**src/rtl/mips_cpu_pkg.sv**
```systemverilog
// Shared types and constants for the MIPS CPU memory-side blocks.
//   arb_state_t     : memory arbiter FSM states
//   WORD_ALIGN_MASK : clears byte-offset bits of a byte address
//   BE_WORD         : full-word byte enable used for instruction fetches
package mips_cpu_pkg;

    typedef enum logic [1:0] {
        IDLE,
        D_ACC,
        I_ACC,
        DONE
    } arb_state_t;

    localparam logic [31:0] WORD_ALIGN_MASK = 32'hFFFF_FFFC;
    localparam logic [3:0]  BE_WORD         = 4'hF;

    function automatic logic [31:0] word_align(input logic [31:0] byte_addr);
        return byte_addr & WORD_ALIGN_MASK;
    endfunction

endpackage

```
**src/rtl/mips_cpu_stall_timer.sv**
```systemverilog
// Bounded-stall timer for the memory arbiter.
// Counts consecutive waitrequest-high edges of one bus transaction and flags
// the edge on which the count reaches TIMEOUT_CYCLES.
//   clk, reset : clock, asynchronous active-high reset
//   clr_i      : clear the counter (between transactions)
//   inc_i      : this edge is a stall edge
//   timeout_o  : combinational; this stall edge brings the count to the limit
import mips_cpu_pkg::*;

module mips_cpu_stall_timer #(
    parameter int unsigned TIMEOUT_CYCLES = 1024,
    parameter int unsigned CNT_W          = 11
) (
    input  logic clk,
    input  logic reset,
    input  logic clr_i,
    input  logic inc_i,
    output logic timeout_o
);

    localparam bit TimeoutEn = (TIMEOUT_CYCLES != 0);
    // Count value held before the final stall edge.
    localparam logic [CNT_W-1:0] LastStall =
        TimeoutEn ? CNT_W'(TIMEOUT_CYCLES - 1) : '0;
    localparam logic [CNT_W-1:0] CntMax = {CNT_W{1'b1}};

    logic [CNT_W-1:0] cnt_q, cnt_d;

    always_comb begin
        cnt_d = cnt_q;
        if (clr_i) begin
            cnt_d = '0;
        end else if (inc_i && (cnt_q != CntMax)) begin
            cnt_d = cnt_q + 1'b1;  // saturates, never wraps
        end
    end

    always_comb begin
        timeout_o = TimeoutEn && inc_i && (cnt_q >= LastStall);
    end

    always_ff @(posedge clk or posedge reset) begin
        if (reset) begin
            cnt_q <= '0;
        end else begin
            cnt_q <= cnt_d;
        end
    end

endmodule

```
**src/rtl/mips_cpu_mem_arbiter.sv**
```systemverilog
// Memory arbiter: shares one Avalon-style bus between instruction fetch
// (read-only) and data load/store. Data has fixed priority over fetch.
//   clk, reset                : clock, asynchronous active-high reset
//   i_req/i_addr              : fetch request in; i_ack/i_rdata out
//   d_req/d_we/d_addr/d_wdata/d_be : data request in; d_ack/d_rdata out
//   err                       : pulses with an ack when that access timed out
//   address/read/write/writedata/byteenable : bus master outputs
//   waitrequest/readdata      : bus slave inputs
// All outputs are registered.
import mips_cpu_pkg::*;

module mips_cpu_mem_arbiter #(
    parameter int unsigned TIMEOUT_CYCLES = 1024,
    parameter int unsigned CNT_W          = 11
) (
    input  logic        clk,
    input  logic        reset,
    // fetch requester
    input  logic        i_req,
    input  logic [31:0] i_addr,
    output logic        i_ack,
    output logic [31:0] i_rdata,
    // data requester
    input  logic        d_req,
    input  logic        d_we,
    input  logic [31:0] d_addr,
    input  logic [31:0] d_wdata,
    input  logic [3:0]  d_be,
    output logic        d_ack,
    output logic [31:0] d_rdata,
    output logic        err,
    // memory bus
    output logic [31:0] address,
    output logic        read,
    output logic        write,
    output logic [31:0] writedata,
    output logic [3:0]  byteenable,
    input  logic        waitrequest,
    input  logic [31:0] readdata
);

    arb_state_t  state_q, state_d;
    logic [31:0] address_q, address_d;
    logic        read_q, read_d;
    logic        write_q, write_d;
    logic [31:0] writedata_q, writedata_d;
    logic [3:0]  byteenable_q, byteenable_d;
    logic        i_ack_q, i_ack_d;
    logic        d_ack_q, d_ack_d;
    logic        err_q, err_d;
    logic [31:0] i_rdata_q, i_rdata_d;
    logic [31:0] d_rdata_q, d_rdata_d;

    logic in_access;
    logic timer_clr;
    logic timer_inc;
    logic timeout;

    assign in_access = (state_q == D_ACC) || (state_q == I_ACC);
    assign timer_clr = !in_access;
    assign timer_inc = in_access && waitrequest;

    mips_cpu_stall_timer #(
        .TIMEOUT_CYCLES (TIMEOUT_CYCLES),
        .CNT_W          (CNT_W)
    ) u_stall_timer (
        .clk       (clk),
        .reset     (reset),
        .clr_i     (timer_clr),
        .inc_i     (timer_inc),
        .timeout_o (timeout)
    );

    always_comb begin
        state_d      = state_q;
        address_d    = address_q;
        read_d       = read_q;
        write_d      = write_q;
        writedata_d  = writedata_q;
        byteenable_d = byteenable_q;
        i_rdata_d    = i_rdata_q;
        d_rdata_d    = d_rdata_q;
        // acks and err are single-cycle pulses
        i_ack_d      = 1'b0;
        d_ack_d      = 1'b0;
        err_d        = 1'b0;

        unique case (state_q)
            IDLE: begin
                if (d_req) begin
                    address_d    = word_align(d_addr);
                    write_d      = d_we;
                    read_d       = !d_we;
                    writedata_d  = d_wdata;
                    byteenable_d = d_be;
                    state_d      = D_ACC;
                end else if (i_req) begin
                    address_d    = word_align(i_addr);
                    write_d      = 1'b0;
                    read_d       = 1'b1;
                    writedata_d  = '0;
                    byteenable_d = BE_WORD;
                    state_d      = I_ACC;
                end
            end

            D_ACC, I_ACC: begin
                if (!waitrequest) begin
                    if (state_q == D_ACC) begin
                        if (read_q) begin
                            d_rdata_d = readdata;
                        end
                        d_ack_d = 1'b1;
                    end else begin
                        i_rdata_d = readdata;
                        i_ack_d   = 1'b1;
                    end
                    read_d  = 1'b0;
                    write_d = 1'b0;
                    state_d = DONE;
                end else if (timeout) begin
                    // Abandon the access; rdata keeps its previous value.
                    d_ack_d = (state_q == D_ACC);
                    i_ack_d = (state_q == I_ACC);
                    err_d   = 1'b1;
                    read_d  = 1'b0;
                    write_d = 1'b0;
                    state_d = DONE;
                end
            end

            // Requests are deliberately not sampled here so a requester that
            // still holds req during its ack cycle is not serviced twice.
            DONE: begin
                state_d = IDLE;
            end

            default: begin
                state_d = IDLE;
            end
        endcase
    end

    always_ff @(posedge clk or posedge reset) begin
        if (reset) begin
            state_q      <= IDLE;
            address_q    <= '0;
            read_q       <= 1'b0;
            write_q      <= 1'b0;
            writedata_q  <= '0;
            byteenable_q <= '0;
            i_ack_q      <= 1'b0;
            d_ack_q      <= 1'b0;
            err_q        <= 1'b0;
            i_rdata_q    <= '0;
            d_rdata_q    <= '0;
        end else begin
            state_q      <= state_d;
            address_q    <= address_d;
            read_q       <= read_d;
            write_q      <= write_d;
            writedata_q  <= writedata_d;
            byteenable_q <= byteenable_d;
            i_ack_q      <= i_ack_d;
            d_ack_q      <= d_ack_d;
            err_q        <= err_d;
            i_rdata_q    <= i_rdata_d;
            d_rdata_q    <= d_rdata_d;
        end
    end

    assign address    = address_q;
    assign read       = read_q;
    assign write      = write_q;
    assign writedata  = writedata_q;
    assign byteenable = byteenable_q;
    assign i_ack      = i_ack_q;
    assign d_ack      = d_ack_q;
    assign err        = err_q;
    assign i_rdata    = i_rdata_q;
    assign d_rdata    = d_rdata_q;

endmodule

```
**config.mk**
```make
export PLATFORM = asap7
export DESIGN_NAME = mips_cpu_mem_arbiter
export DESIGN_NICKNAME = d
export VERILOG_FILES = /design/src/rtl/mips_cpu_pkg.sv /design/src/rtl/mips_cpu_stall_timer.sv /design/src/rtl/mips_cpu_mem_arbiter.sv
export SDC_FILE = /design/constraint.sdc
export NUM_CORES = 1
export LEC_CHECK = 0
export BUFFER_PORTS_ARGS = -buffer_cell BUFx2_ASAP7_75t_R
export CORE_ASPECT_RATIO = 1.2
export CORE_MARGIN = 2.5
export CORE_UTILIZATION = 47
export CORNER = BC
export CTS_CLUSTER_DIAMETER = 25
export CTS_CLUSTER_SIZE = 12
export DETAILED_ROUTE_END_ITERATION = 8
export GPL_ROUTABILITY_DRIVEN = 1
export MAX_ROUTING_LAYER = M5
export PLACE_DENSITY = 0.79
export SETUP_SLACK_MARGIN = 40.0
export SYNTH_ARGS = -nofsm -noshare
export SYNTH_HDL_FRONTEND = slang
export SYNTH_HIERARCHICAL = 1
export SYNTH_MINIMUM_KEEP_SIZE = 0
export SYNTH_SLANG_ARGS = --single-unit
export TNS_END_PERCENT = 100
```
**constraint.sdc**
```tcl
# times in ps, capacitances in fF
create_clock -name clk -period 265 [get_ports clk]
set_input_delay 13.25 -clock clk [delete_from_list [all_inputs] [get_ports clk]]
set_output_delay 13.25 -clock clk [all_outputs]
set_load 2 [all_outputs]
```
**Word level (Yosys, flattened, before mapping)**

Cells that the tools add are included.
W data, S select, Z words.

- Equal/unequal tests: 7
- Add/sub/neg operators: 1
- Multiplexer cells: 32
- $lt $le $gt $ge: 1
- Reductions and logical operators: 14
- Bitwise operators: 2

Operator list:

| cell | number |
|---|---|
| $mux W32 | 4 |
| $mux W11 | 2 |
| $mux W1 | 17 |
| $add A11 B1 Y11 const B | 1 |
| $ge A11 B10 Y1 const B | 1 |
| $ne A11 B11 Y1 const B | 1 |
| $mux W2 | 4 |
| $mux W4 | 2 |
| $ne A3 B3 Y1 const B | 2 |
| $pmux W2 S3 | 1 |
| $reduce_and A3 Y1 | 2 |
| $eq A2 B2 Y1 const B | 2 |
| $pmux W1 S2 | 2 |
| $reduce_and A2 Y1 | 2 |
| $reduce_and A4 Y1 | 1 |
| $reduce_bool A2 Y1 | 2 |
| $logic_and A1 B1 Y1 | 3 |
| $eq A2 B1 Y1 const B | 1 |
| $logic_not A2 Y1 | 1 |
| $ne A2 B1 Y1 const B | 1 |
| $not A1 Y1 | 2 |
| $reduce_or A2 Y1 | 1 |
| $logic_not A1 Y1 | 1 |
| $logic_or A1 B1 Y1 | 1 |

- Bits of input ports: 138
- Word-level logic and storage cells: 69
- Output and inout port bits: 137
- Bits in registers: 150

**Longest topological paths before layout**

Gate-level depths: netlist of the first run.

- Depth after elaboration: 7
- Depth in mapped cells: 9

**Modules after synthesis**

The synthesis of the first run kept the hierarchy.

By module, submodules not included:

| module | times used | sequential area each (sq um) | cells each | area an instance (sq um) |
|---|---|---|---|---|
| mips_cpu_mem_arbiter | 1 | 51.934 | 634 | 92.379 |
| mips_cpu_stall_timer | 1 | 4.170 | 69 | 9.506 |

**Least setup slack after synthesis of the first run**

Ideal clock, no wire load.

- Kind: register -> register
- Start point: register state_q[0]
- End point: register write_q, in the netlist write
- Data arrival time: 196.1 ps
- Slack: 63.1 ps
- Path buffers: 1
- Setup time: 5.8 ps
- Period minus slack after synthesis: 201.9 ps
- Cell stages (with the launch flop): 9
- Cell sequence: DFFASRHQNx1 > XOR2x2 > AND2x2 > INVx1 > AOI21x1 > OA211x2 > BUFx2 > INVx1 > AO32x1

- Cells in the longest elaborated chain, start to end: 6

RTL lines:

| element | RTL line | source |
|---|---|---|
| start: declaration | mips_cpu_mem_arbiter.sv:42 | `arb_state_t state_q, state_d;` |
| start signal: assignment | mips_cpu_mem_arbiter.sv:158 | `state_q <= state_d;` |
| $eq A2 B1 Y1 / $eq A2 B2 Y1 (equally long branches) | mips_cpu_mem_arbiter.sv:59 | `assign in_access = (state_q == D_ACC) \|\| (state_q == I_ACC);` |
| $logic_or A1 B1 Y1 * | mips_cpu_mem_arbiter.sv:59 |  |
| $logic_and A1 B1 Y1 * | mips_cpu_mem_arbiter.sv:61 | `assign timer_inc = in_access && waitrequest;` |
| named net timer_inc | mips_cpu_mem_arbiter.sv:56 | `logic timer_inc;` |
| $logic_and A1 B1 Y1 * | mips_cpu_stall_timer.sv:39 | `timeout_o = TimeoutEn && inc_i && (cnt_q >= LastStall);` |
| named net timeout | mips_cpu_mem_arbiter.sv:57 | `logic timeout;` |
| $ne A3 B3 Y1 (no source line) * | -- |  |
| $reduce_and A3 Y1 (no source line) * | -- |  |
| end signal: assignment | mips_cpu_mem_arbiter.sv:161 | `write_q <= write_d;` |
| end: declaration | mips_cpu_mem_arbiter.sv:45 | `logic write_q, write_d;` |

The timed path passes the listed nets; every way through them passes the cells marked *.
A chain may end at the register's enable or synchronous reset.

**Final worst setup path of the first run**

- Start point: register state_q[0]
- End point: register address_q[3], in the netlist address[3]

- Cells in the longest elaborated chain, start to end: 2

RTL lines:

| element | RTL line | source |
|---|---|---|
| $logic_not A2 Y1 | mips_cpu_mem_arbiter.sv:88 | `unique case (state_q)` |
| $reduce_and A2 Y1 (no source line) | -- |  |
| end signal: assignment | mips_cpu_mem_arbiter.sv:159 | `address_q <= address_d;` |
| end: declaration | mips_cpu_mem_arbiter.sv:43 | `logic [31:0] address_q, address_d;` |

No other way between the ends.

==> results of run 1 <==
-- through the flow --
step                area, sq um  total power [mW]  setup WS, ps  hold slack [ps]  util [%]
finish                      166              4.92          40.3             1.35      79.0
floorplan                   108              3.07          63.1             12.6         -
detailed placement          128              3.68          49.5             28.1      61.1
global placement            128              3.66          53.3             27.8      61.1
global route                166              5.06          37.9           -0.826      79.0
CTS                         152              4.73          44.3            -25.5      72.3
-- Yosys cell counts, drive strengths merged (2+ instances only) --
cell | instances | area, sq um
AND4 | 3 | 0.321
BUF | 45 | 4.51
NAND2 | 99 | 8.66
AND2 | 3 | 0.321
TIEHI | 2 | 0.0875
DFFASRHQN | 148 | 56.1
AOI22 | 4 | 0.583
OR3 | 7 | 0.612
OAI21 | 4 | 0.467
NOR2 | 7 | 0.612
AO21 | 4 | 0.350
AOI21 | 34 | 3.97
OR4 | 4 | 0.423
AND3 | 9 | 0.802
INV | 186 | 8.15
OA21 | 72 | 7.35
AO32 | 33 | 3.85
OA211 | 32 | 3.73
OR2 | 2 | 0.175
-- cells by family (layout without fill, tap and decap cells) --
group                     after synthesis  in the layout
buffers and inverters                 231            935
AOI/OAI and AO/OA                     185            185
DFF                                   148            148
and+or+nand+nor                       135            135
other                                   3            150
xor gates and xnor gates                1              1
-- flip-flops by register name (all words and copies together) (netlist names) --
register and count:
d_ack 1, address 30, i_ack 1, writedata 32, write 1, i_rdata 32
read 1, byteenable 4, d_rdata 32, u_stall_timer/cnt_q 11, err 1, state_q 2
-- power breakdown --
part / internal, mW / total, mW / switching, mW
clock network: 0.415 / 0.788 / 0.373
logic: 1.24 / 2.43 / 1.18
registers: 1.43 / 1.71 / 0.280
-- final cells by class --
class,instances,area [sq um]
inverter,186,8.18
tap,116,3.38
sequential,148,56.1
timing repair buffer,717,53.0
clock buffer,20,3.69
clock inverter,12,1.78
fill,797,44.0
tie,150,6.56
multi-input combinational,321,33.0
-- path summary, 6_finish.rpt --
path	depth (start not counted)	startpoint	to	slack [ps]
max in group asynchronous	6	reset	i_rdata[0]	165
hold / removal	6	i_req	state_q[1]	1
hold reg to reg	1	address[17]	address[17]	39
setup reg to reg	7	state_q[0]	address[3]	40
min in group asynchronous	6	reset	u_stall_timer/cnt_q[10]	7
setup / recovery	7	state_q[0]	address[3]	40
-- repair_timing --
action / CTS / global route
gates resized for setup: 0 / 0
setup buffers: 0 / 3
hold buffers: 247 / 187
hold endpoints to repair: 197 / 49
setup endpoints to repair: 0 / 8
-- tightest hold or removal path, stage by stage --
cell,delay [ps]
BUFx2,11
BUFx2,15
BUFx2,14
INVx1,5
OA21x2,14
AOI21x1,5
-- layer usage --
metal / wire length (um) / vias to the layer above
M4: 539 / 201
M3: 1890 / 1004
M2: 1050 / 5391
M7: 0 / -
M6: 0 / 0
M5: 222 / 0
M1: - / 3732
==> metrics.cfg, run 1 <==
[run_status]
outcome = finished clean

[final_layout]
drive_above_1_share_pct = 55.9
final_cell_mix = BUFx2 (704), INVx1 (184), DFFASRHQNx1 (148), TIEHIx1 (148), NAND2x1 (99)
nNetsFinal = 1679
fin_cells = 1670
final_common_cell = BUFx2
area_growth_pct = 62.6
n_antenna_cell = 0

[yosys]
synthAdderAreaFrac_pct = 0
synth_simple_gate_area_share_pct = 11.9
async_flop_share_pct = 100
syn_inst = 703
synth_area_sq_um = 102
ys.flop_type = DFFASRHQNx1
syn_avg_cell_area_sq_um = 0.145
synthXorXnorAreaFrac_pct = 0.157
synth_comb_area_leader = compound AO/OA/AOI/OAI gates
yosysWarnings = 33
synth_compound_area_share_pct = 20.4
ys_ff_latch = 148
yosysSeqAreaShare_pct = 55.1
ys_types = 32

[global_route]
grt_util_all_layers_pct = 12.2
grt_max_degree = 71
grt_pass1_vias = 8466
overflow = 0
use_m4_pct = 6.03
grtUsagem3_pct = 18.8
grt_pass1_wl_um = 4660
grtUsagem2_pct = 17.5
top_usage_layer = M3

[cts]
root_buffer = BUFx4
cts.sinks = 148
cts_made_buffers = 17
cts_max_path_buffers = 2
cts_tree = done
clk_latency_ps = 64
path_clk_slew_ps = 14
h-tree-depth = 4

[die]
start_util_pct = 48.6
dieWidth_um = 18.4
fp.dieH_um = 21.1
dieArea_sq_um = 390
core_sq_um = 210
rows = 58
boundaryPins = 275

[route]
wl_per_cell_um = 2.21
via_per_inst = 6.18
dr.pass1.iters = 6
ant_nets = 0
drc_errors = 0
postRouteWirelength_um = 3700
first_iter_violations = 238
vias = 10300

[timing]
fmax_mhz = 4450
worstMarginPinSlew_ps = 127
finalSetupViolCount = 0
finalSetupTns_ps = 0
max_slew_margin_pct = 60.4
hold_viol = 0
skew_ps = 6.33
rsz0062_at_grt = false
slew_violations = 0
finalCritPeriodShare_pct = 84.8
fin_crit_ps = 225

[setup_path]
cp_num_buf_inv = 3
cp_cell_sequence = BUFx6f, AND2x4, OA21x2, OA211x2, BUFx2, AOI21x1, BUFx2
path_class = flip-flop to flip-flop
critPathTopFamily = compound AO/OA/AOI/OAI gates
critPathLaunchType = flip-flop
slowest_stage = DFFASRHQNx1
cpPeakStageDelay_ps = 47
crit_top_cell = BUFx2
worst_ep_required_time_ps = 315
endpoint_kind = flip-flop
cp_max_fo = 32
cp.arrival_ps = 274

[placement]
dp_hpwl_um = 2140
gp_congestion = 0.577
dp_cells = 1201
port-buffer-count = 268

[min_path]
min_path_type = input pin to flip-flop

[pwr]
p_leak_nw = 83.0
p_per_area_nw_per_um2 = 29700
vdd.ir_drop.worst_uv = 8400

[job]
max-cap-violations = 0

Note: power is estimated with default switching activity, not from simulation.
==> run 2: changes to the inputs <==
--- a/config.mk
+++ b/config.mk
@@ -8,14 +8,14 @@
 export BUFFER_PORTS_ARGS = -buffer_cell BUFx2_ASAP7_75t_R
 export CORE_ASPECT_RATIO = 1.2
 export CORE_MARGIN = 2.5
-export CORE_UTILIZATION = 47
+export CORE_UTILIZATION = 52
 export CORNER = BC
 export CTS_CLUSTER_DIAMETER = 25
 export CTS_CLUSTER_SIZE = 12
 export DETAILED_ROUTE_END_ITERATION = 8
 export GPL_ROUTABILITY_DRIVEN = 1
 export MAX_ROUTING_LAYER = M5
-export PLACE_DENSITY = 0.79
+export PLACE_DENSITY = 0.82
 export SETUP_SLACK_MARGIN = 40.0
 export SYNTH_ARGS = -nofsm -noshare
 export SYNTH_HDL_FRONTEND = slang
==> constraint.sdc (replaced) <==
# times in ps, capacitances in fF
create_clock -name clk -period 230 [get_ports clk]
set_input_delay 11.5 -clock clk [delete_from_list [all_inputs] [get_ports clk]]
set_output_delay 11.5 -clock clk [all_outputs]
set_load 2 [all_outputs]
==> run 2 against run 1 <==
The flow now finishes with violations (hold timing). Maximum frequency grew 13%. Wire length up 9.4%. Largest power group unchanged. Non-clock buffer count grew 35. Register-to-register slack lost 9.7 ps. Highest routed layer unchanged. Flip-flop and latch count is the same. First-iteration DRC count grew 40%. Die area down 7.2%. Global-route usage increased by 1.7 points. Utilization rose by 9.1 points.
==> metrics.cfg, run 2 (same netlist as run 1, synthesis figures left out) <==
[setup_path]
endpoint_kind = flip-flop  ; unchanged
worst_ep_required_time_ps = 279  ; was 315 ps
critPathLaunchType = flip-flop  ; unchanged
cp.arrival_ps = 248  ; was 274 ps
path_class = flip-flop to flip-flop  ; unchanged
cp_max_fo = 8  ; was 32
rrSetupSlack_ps = 31  ; was 40 ps

[cts]
root_buffer = BUFx4  ; unchanged
clk_latency_ps = 66  ; was 64 ps
cts_max_path_buffers = 2  ; unchanged
h-tree-depth = 4  ; unchanged
path_clk_slew_ps = 12  ; was 14 ps
cts.sinks = 148  ; unchanged
cts_made_buffers = 17  ; unchanged
cts_tree = done  ; unchanged

[global_route]
grt_pass1_wl_um = 4860  ; was 4660 um
grt_max_degree = 48  ; was 71
grt_pass1_vias = 8859  ; was 8466
overflow = 0  ; unchanged
grt_util_all_layers_pct = 13.8  ; was 12.2%

[pwr]
p_leak_nw = 87.1  ; was 83.0 nW
p_per_area_nw_per_um2 = 33200  ; was 29700 nW/um^2
totalPowerFinal_mw = 5.61  ; was 4.92 mW
vdd.ir_drop.worst_uv = 10200  ; was 8400 uV

[route]
vias = 10900  ; was 10300
dr.pass1.iters = 5  ; was 6
wl_per_cell_um = 2.38  ; was 2.21 um
drc_errors = 0  ; unchanged
postRouteWirelength_um = 4040  ; was 3700 um
ant_nets = 0  ; unchanged
via_per_inst = 6.38  ; was 6.18
first_iter_violations = 334  ; was 238

[placement]
gp_congestion = 0.612  ; was 0.577
dp_hpwl_um = 2150  ; was 2140 um
place_ws_ps = 30.8  ; was 49.5 ps
port-buffer-count = 268  ; unchanged
placed_area_sq_um = 129  ; was 128 sq um

[timing]
worstMarginPinSlew_ps = 121  ; was 127 ps
fin_crit_ps = 199  ; was 225 ps
fmax_mhz = 5020  ; was 4450 MHz
slew_violations = 0  ; unchanged
skew_ps = 7.72  ; was 6.33 ps
finalSetupTns_ps = 0  ; unchanged
rsz0062_at_grt = true  ; was false
finalSetupViolCount = 0  ; unchanged
max_slew_margin_pct = 62.3  ; was 60.4%
fin_ws_ps = 30.7  ; was 40.3 ps
finalCritPeriodShare_pct = 86.7  ; was 84.8%
hold_ws_ps = -0.671  ; was 1.35 ps
hold_viol = 5  ; was 0

[die]
boundaryPins = 275  ; unchanged
start_util_pct = 53.1  ; was 48.6%
dieArea_sq_um = 361  ; was 390 sq um
core_sq_um = 192  ; was 210 sq um
rows = 56  ; was 58
fp.dieH_um = 20.3  ; was 21.1 um
dieWidth_um = 17.8  ; was 18.4 um

[run_status]
outcome = finished, violations left  ; was finished clean
failed_checks = hold timing

[final_layout]
nFillCells = 618  ; was 797
final-seq-area_sq_um = 56.1  ; unchanged
area_growth_pct = 66.0  ; was 62.6%
nNetsFinal = 1715  ; was 1679
final_common_cell = BUFx2  ; unchanged
n_antenna_cell = 0  ; unchanged
final_cell_mix = BUFx2 (722), INVx1 (182), DFFASRHQNx1 (148), TIEHIx1 (148), NAND2x1 (98)  ; was BUFx2 (704), INVx1 (184), DFFASRHQNx1 (148), TIEHIx1 (148), NAND2x1 (99)
stdcell_area_sq_um = 169  ; was 166 sq um
drive_above_1_share_pct = 57.1  ; was 55.9%
multi_input_comb_area_sq_um = 33.3  ; was 33.0 sq um

[min_path]
min_path_type = input pin to flip-flop  ; unchanged

[job]
max-cap-violations = 0  ; unchanged

[run 2: repair_timing]
| action | in CTS | in global routing |
|---|---|---|
| gates resized for setup | 3 | 4 |
| setup endpoints to repair | 61 | 75 |
| setup buffers | 9 | 3 |
| hold buffers | 250 | 203 |
| cloned | 1 | 0 |
| pin swaps | 1 | 6 |
| endpoints found under the hold margin | 190 | 77 |
[run 2: cell type report]
class | instances | share of cell area (%)
sequential | 148 | 33.2
timing repair buffer | 752 | 33.1
multi-input combinational | 322 | 19.7
inverter | 186 | 4.86
tie | 150 | 3.88
clock buffer | 24 | 2.79
tap | 112 | 1.93
clock inverter | 7 | 0.543
[run 2: final timing paths]
kind | startpoint | end | cells after the start
min reg2reg | byteenable[1] | byteenable[1] | 1
max | state_q[0] | u_stall_timer/cnt_q[0] | 6
min in group asynchronous | reset | writedata[27] | 5
max in group asynchronous | reset | d_rdata[5] | 6
max reg2reg | state_q[0] | u_stall_timer/cnt_q[0] | 6
min | readdata[12] | d_rdata[12] | 5
[run 2: metrics by stage]
| step | util, % | std cells |
|---|---|---|
| 2_1_floorplan | - | 850 |
| 3_3_place_gp | 67.2 | 1204 |
| 3_5_place_dp | 67.2 | 1204 |
| 4_1_cts | 80.2 | 1495 |
| 5_1_grt | 88.1 | 1701 |
| 6_report | 88.1 | 1701 |
[run 2: power breakdown]
group | switching, mW | leakage, nW | internal (mW)
Sequential | 0.337 | 17.5 | 1.65
Combinational | 1.35 | 64.5 | 1.28
Clock | 0.402 | 5.02 | 0.594
[run 2: worst max-delay path: stages (launching register included)]
cell and delay, ps:
DFFASRHQNx1 54, XOR2x2 30, AND2x4 18, OA31x2 31, BUFx3 21, AOI21x1 10, OA21x2 18
[run 2: layer usage]
| metal | GRT usage (%) | vias to the layer above | wire [um] |
|---|---|---|---|
| M4 | 5.37 | 273 | 548 |
| M3 | 22.8 | 1204 | 2100 |
| M6 | - | 0 | 0 |
| M1 | - | 3805 | - |
| M7 | - | - | 0 |
| M5 | 4.79 | 0 | 378 |
| M2 | 18.9 | 5577 | 1010 |
==> run 3: changes to the inputs <==
--- a/config.mk
+++ b/config.mk
@@ -6,7 +6,7 @@
 export NUM_CORES = 1
 export LEC_CHECK = 0
 export BUFFER_PORTS_ARGS = -buffer_cell BUFx2_ASAP7_75t_R
-export CORE_ASPECT_RATIO = 1.2
+export CORE_ASPECT_RATIO = 1.5
 export CORE_MARGIN = 2.5
 export CORE_UTILIZATION = 52
 export CORNER = BC
==> run 3 against run 2 <==
The flow now finishes without violations. Cell count grew 0.29%. Largest cell class unchanged. Wire length shrank 1.1%. Clock skew grew 0.25 ps. First-iteration DRC count shrank 6.6%. Register-to-register slack gained 5 ps. Largest power group unchanged.
==> metrics.cfg, run 3 (same netlist as run 1, synthesis figures left out) <==
[setup_path]
cp_max_fo = 8  ; unchanged
cp.arrival_ps = 243  ; was 248 ps
cp_cell_sequence = XOR2x2, AND2x4, OA31x2, BUFx3, NAND2x1, AND3x1  ; was XOR2x2, AND2x4, OA31x2, BUFx3, AOI21x1, OA21x2
worst_ep_required_time_ps = 278  ; was 279 ps
slowest_stage = DFFASRHQNx1  ; unchanged
rrSetupSlack_ps = 36  ; was 31 ps
cpPeakStageDelay_ps = 54  ; about the same
endpoint_kind = flip-flop  ; unchanged
critPathLaunchType = flip-flop  ; unchanged
path_class = flip-flop to flip-flop  ; unchanged

[timing]
finalSetupTns_ps = 0  ; unchanged
worstMarginPinSlew_ps = 115  ; was 121 ps
rsz0062_at_grt = true  ; unchanged
slew_violations = 0  ; unchanged
skew_ps = 7.97  ; was 7.72 ps
fmax_mhz = 5150  ; was 5020 MHz
fin_crit_ps = 194  ; was 199 ps
hold_ws_ps = 1.11  ; was -0.671 ps
hold_viol = 0  ; was 5
finalCritPeriodShare_pct = 84.5  ; was 86.7%
max_slew_margin_pct = 64.1  ; was 62.3%
finalSetupViolCount = 0  ; unchanged

[final_layout]
multi_input_comb_area_sq_um = 33.2  ; was 33.3 sq um
drive_above_1_share_pct = 56.8  ; was 57.1%
area_growth_pct = 65.3  ; was 66.0%
stdcell_area_sq_um = 168  ; was 169 sq um
final-seq-area_sq_um = 56.1  ; unchanged
n_antenna_cell = 0  ; unchanged
nFillCells = 616  ; was 618
fin_util_pct = 88.7  ; was 88.1%
nNetsFinal = 1710  ; was 1715
final_common_cell = BUFx2  ; unchanged
final_cell_mix = BUFx2 (715), INVx1 (182), DFFASRHQNx1 (148), TIEHIx1 (148), NAND2x1 (99)  ; was BUFx2 (722), INVx1 (182), DFFASRHQNx1 (148), TIEHIx1 (148), NAND2x1 (98)

[die]
fp.dieH_um = 22.1  ; was 20.3 um
start_util_pct = 53.7  ; was 53.1%
boundaryPins = 275  ; unchanged
dieWidth_um = 16.4  ; was 17.8 um
rows = 62  ; was 56
dieArea_sq_um = 364  ; was 361 sq um
core_sq_um = 190  ; was 192 sq um

[cts]
h-tree-depth = 4  ; unchanged
root_buffer = BUFx4  ; unchanged
path_clk_slew_ps = 15  ; was 12 ps
cts_tree = done  ; unchanged
clk_latency_ps = 65  ; was 66 ps
cts.sinks = 148  ; unchanged
cts_made_buffers = 17  ; unchanged
cts_max_path_buffers = 2  ; unchanged

[global_route]
overflow = 0  ; unchanged
grt_util_all_layers_pct = 14.3  ; was 13.8%
grt_pass1_wl_um = 4940  ; was 4860 um
grt_pass1_vias = 8776  ; was 8859
grt_max_degree = 69  ; was 48

[route]
via_per_inst = 6.30  ; was 6.38
dr.pass1.iters = 4  ; was 5
wl_per_cell_um = 2.34  ; was 2.38 um
postRouteWirelength_um = 4000  ; was 4040 um
first_iter_violations = 312  ; was 334
drc_errors = 0  ; unchanged
vias = 10800  ; was 10900
ant_nets = 0  ; unchanged

[placement]
gp_congestion = 0.596  ; was 0.612
placed_area_sq_um = 129  ; about the same
dp_hpwl_um = 2110  ; was 2150 um
port-buffer-count = 268  ; unchanged

[pwr]
totalPowerFinal_mw = 5.67  ; was 5.61 mW
p_leak_nw = 86.3  ; was 87.1 nW
vdd.ir_drop.worst_uv = 14500  ; was 10200 uV
p_per_area_nw_per_um2 = 33600  ; was 33200 nW/um^2

[min_path]
min_path_type = input pin to flip-flop  ; unchanged

[run_status]
outcome = finished clean  ; was finished, violations left

[job]
max-cap-violations = 0  ; unchanged

## run 3: cell types whose count changed in the layout (fill, tap and decap cells not counted)
cell,before,now
INVx3,2,6
INVx4,3,2
BUFx10,16,18
BUFx3,17,20
BUFx12,4,2
BUFx12f,0,2
BUFx5,0,1
BUFx4,1,3
NAND2x1,98,99
BUFx6f,13,5
BUFx2,722,715
NAND2x2,1,0
INVx5,3,1
CKINVDCx6p67,1,0
## run 3: critical path, delay by kind of cell, from the launching register on
family	cells	cell delay, ps
compound gates	1	30
flops	1	54
xor+xnor	1	30
buf+inv	1	20
simple gates	3	46
## run 3: timing repair
action                                  in CTS  in global routing
gates resized for setup                      1                 15
endpoints found under the setup margin      44                108
pin swaps                                    1                  7
hold endpoints to repair                   188                 57
hold buffers                               251                195
setup buffers                                8                  8
cloned                                       1                  3
## run 3: worst paths after layout
kind	end	start	cells past startpoint
max	u_stall_timer/cnt_q[5]	state_q[0]	6
max reg2reg	u_stall_timer/cnt_q[5]	state_q[0]	6
max in group asynchronous	d_rdata[6]	reset	6
min	err	waitrequest	5
min in group asynchronous	writedata[24]	reset	5
min reg2reg	address[14]	address[14]	1
## run 3: power breakdown
part           switching (mW)  internal (mW)
logic                    1.38           1.39
clock network           0.387          0.529
registers               0.330           1.65
## run 3: final cells by class
cell class / instances / area share [%]
Multi-Input combinational cell: 322 / 19.7
Clock buffer: 22 / 2.53
Inverter: 186 / 4.88
Tap cell: 124 / 2.15
Clock inverter: 7 / 0.338
Tie cell: 150 / 3.90
Timing Repair Buffer: 747 / 33.2
Sequential cell: 148 / 33.3
## run 3: metal layers
layer  share of wire, %  global-route usage [%]  vias to the layer above  routed length [um]
M1                    -                       -                     3793                   -
M7                    0                       -                        -                   0
M5                  8.2                    5.16                        0                 329
M4                   13                    5.05                      246                 511
M3                   53                    24.3                     1122                2130
M2                   26                    18.9                     5594                1030
M6                    0                       -                        0                   0
## run 3: stage by stage
step | cells | setup slack, ps
floorplan | 850 | 34.6
global placement | 1211 | 35.5
detailed placement | 1211 | 33.7
CTS | 1500 | 37.6
global route | 1706 | 31.5
finish | 1706 | 35.7
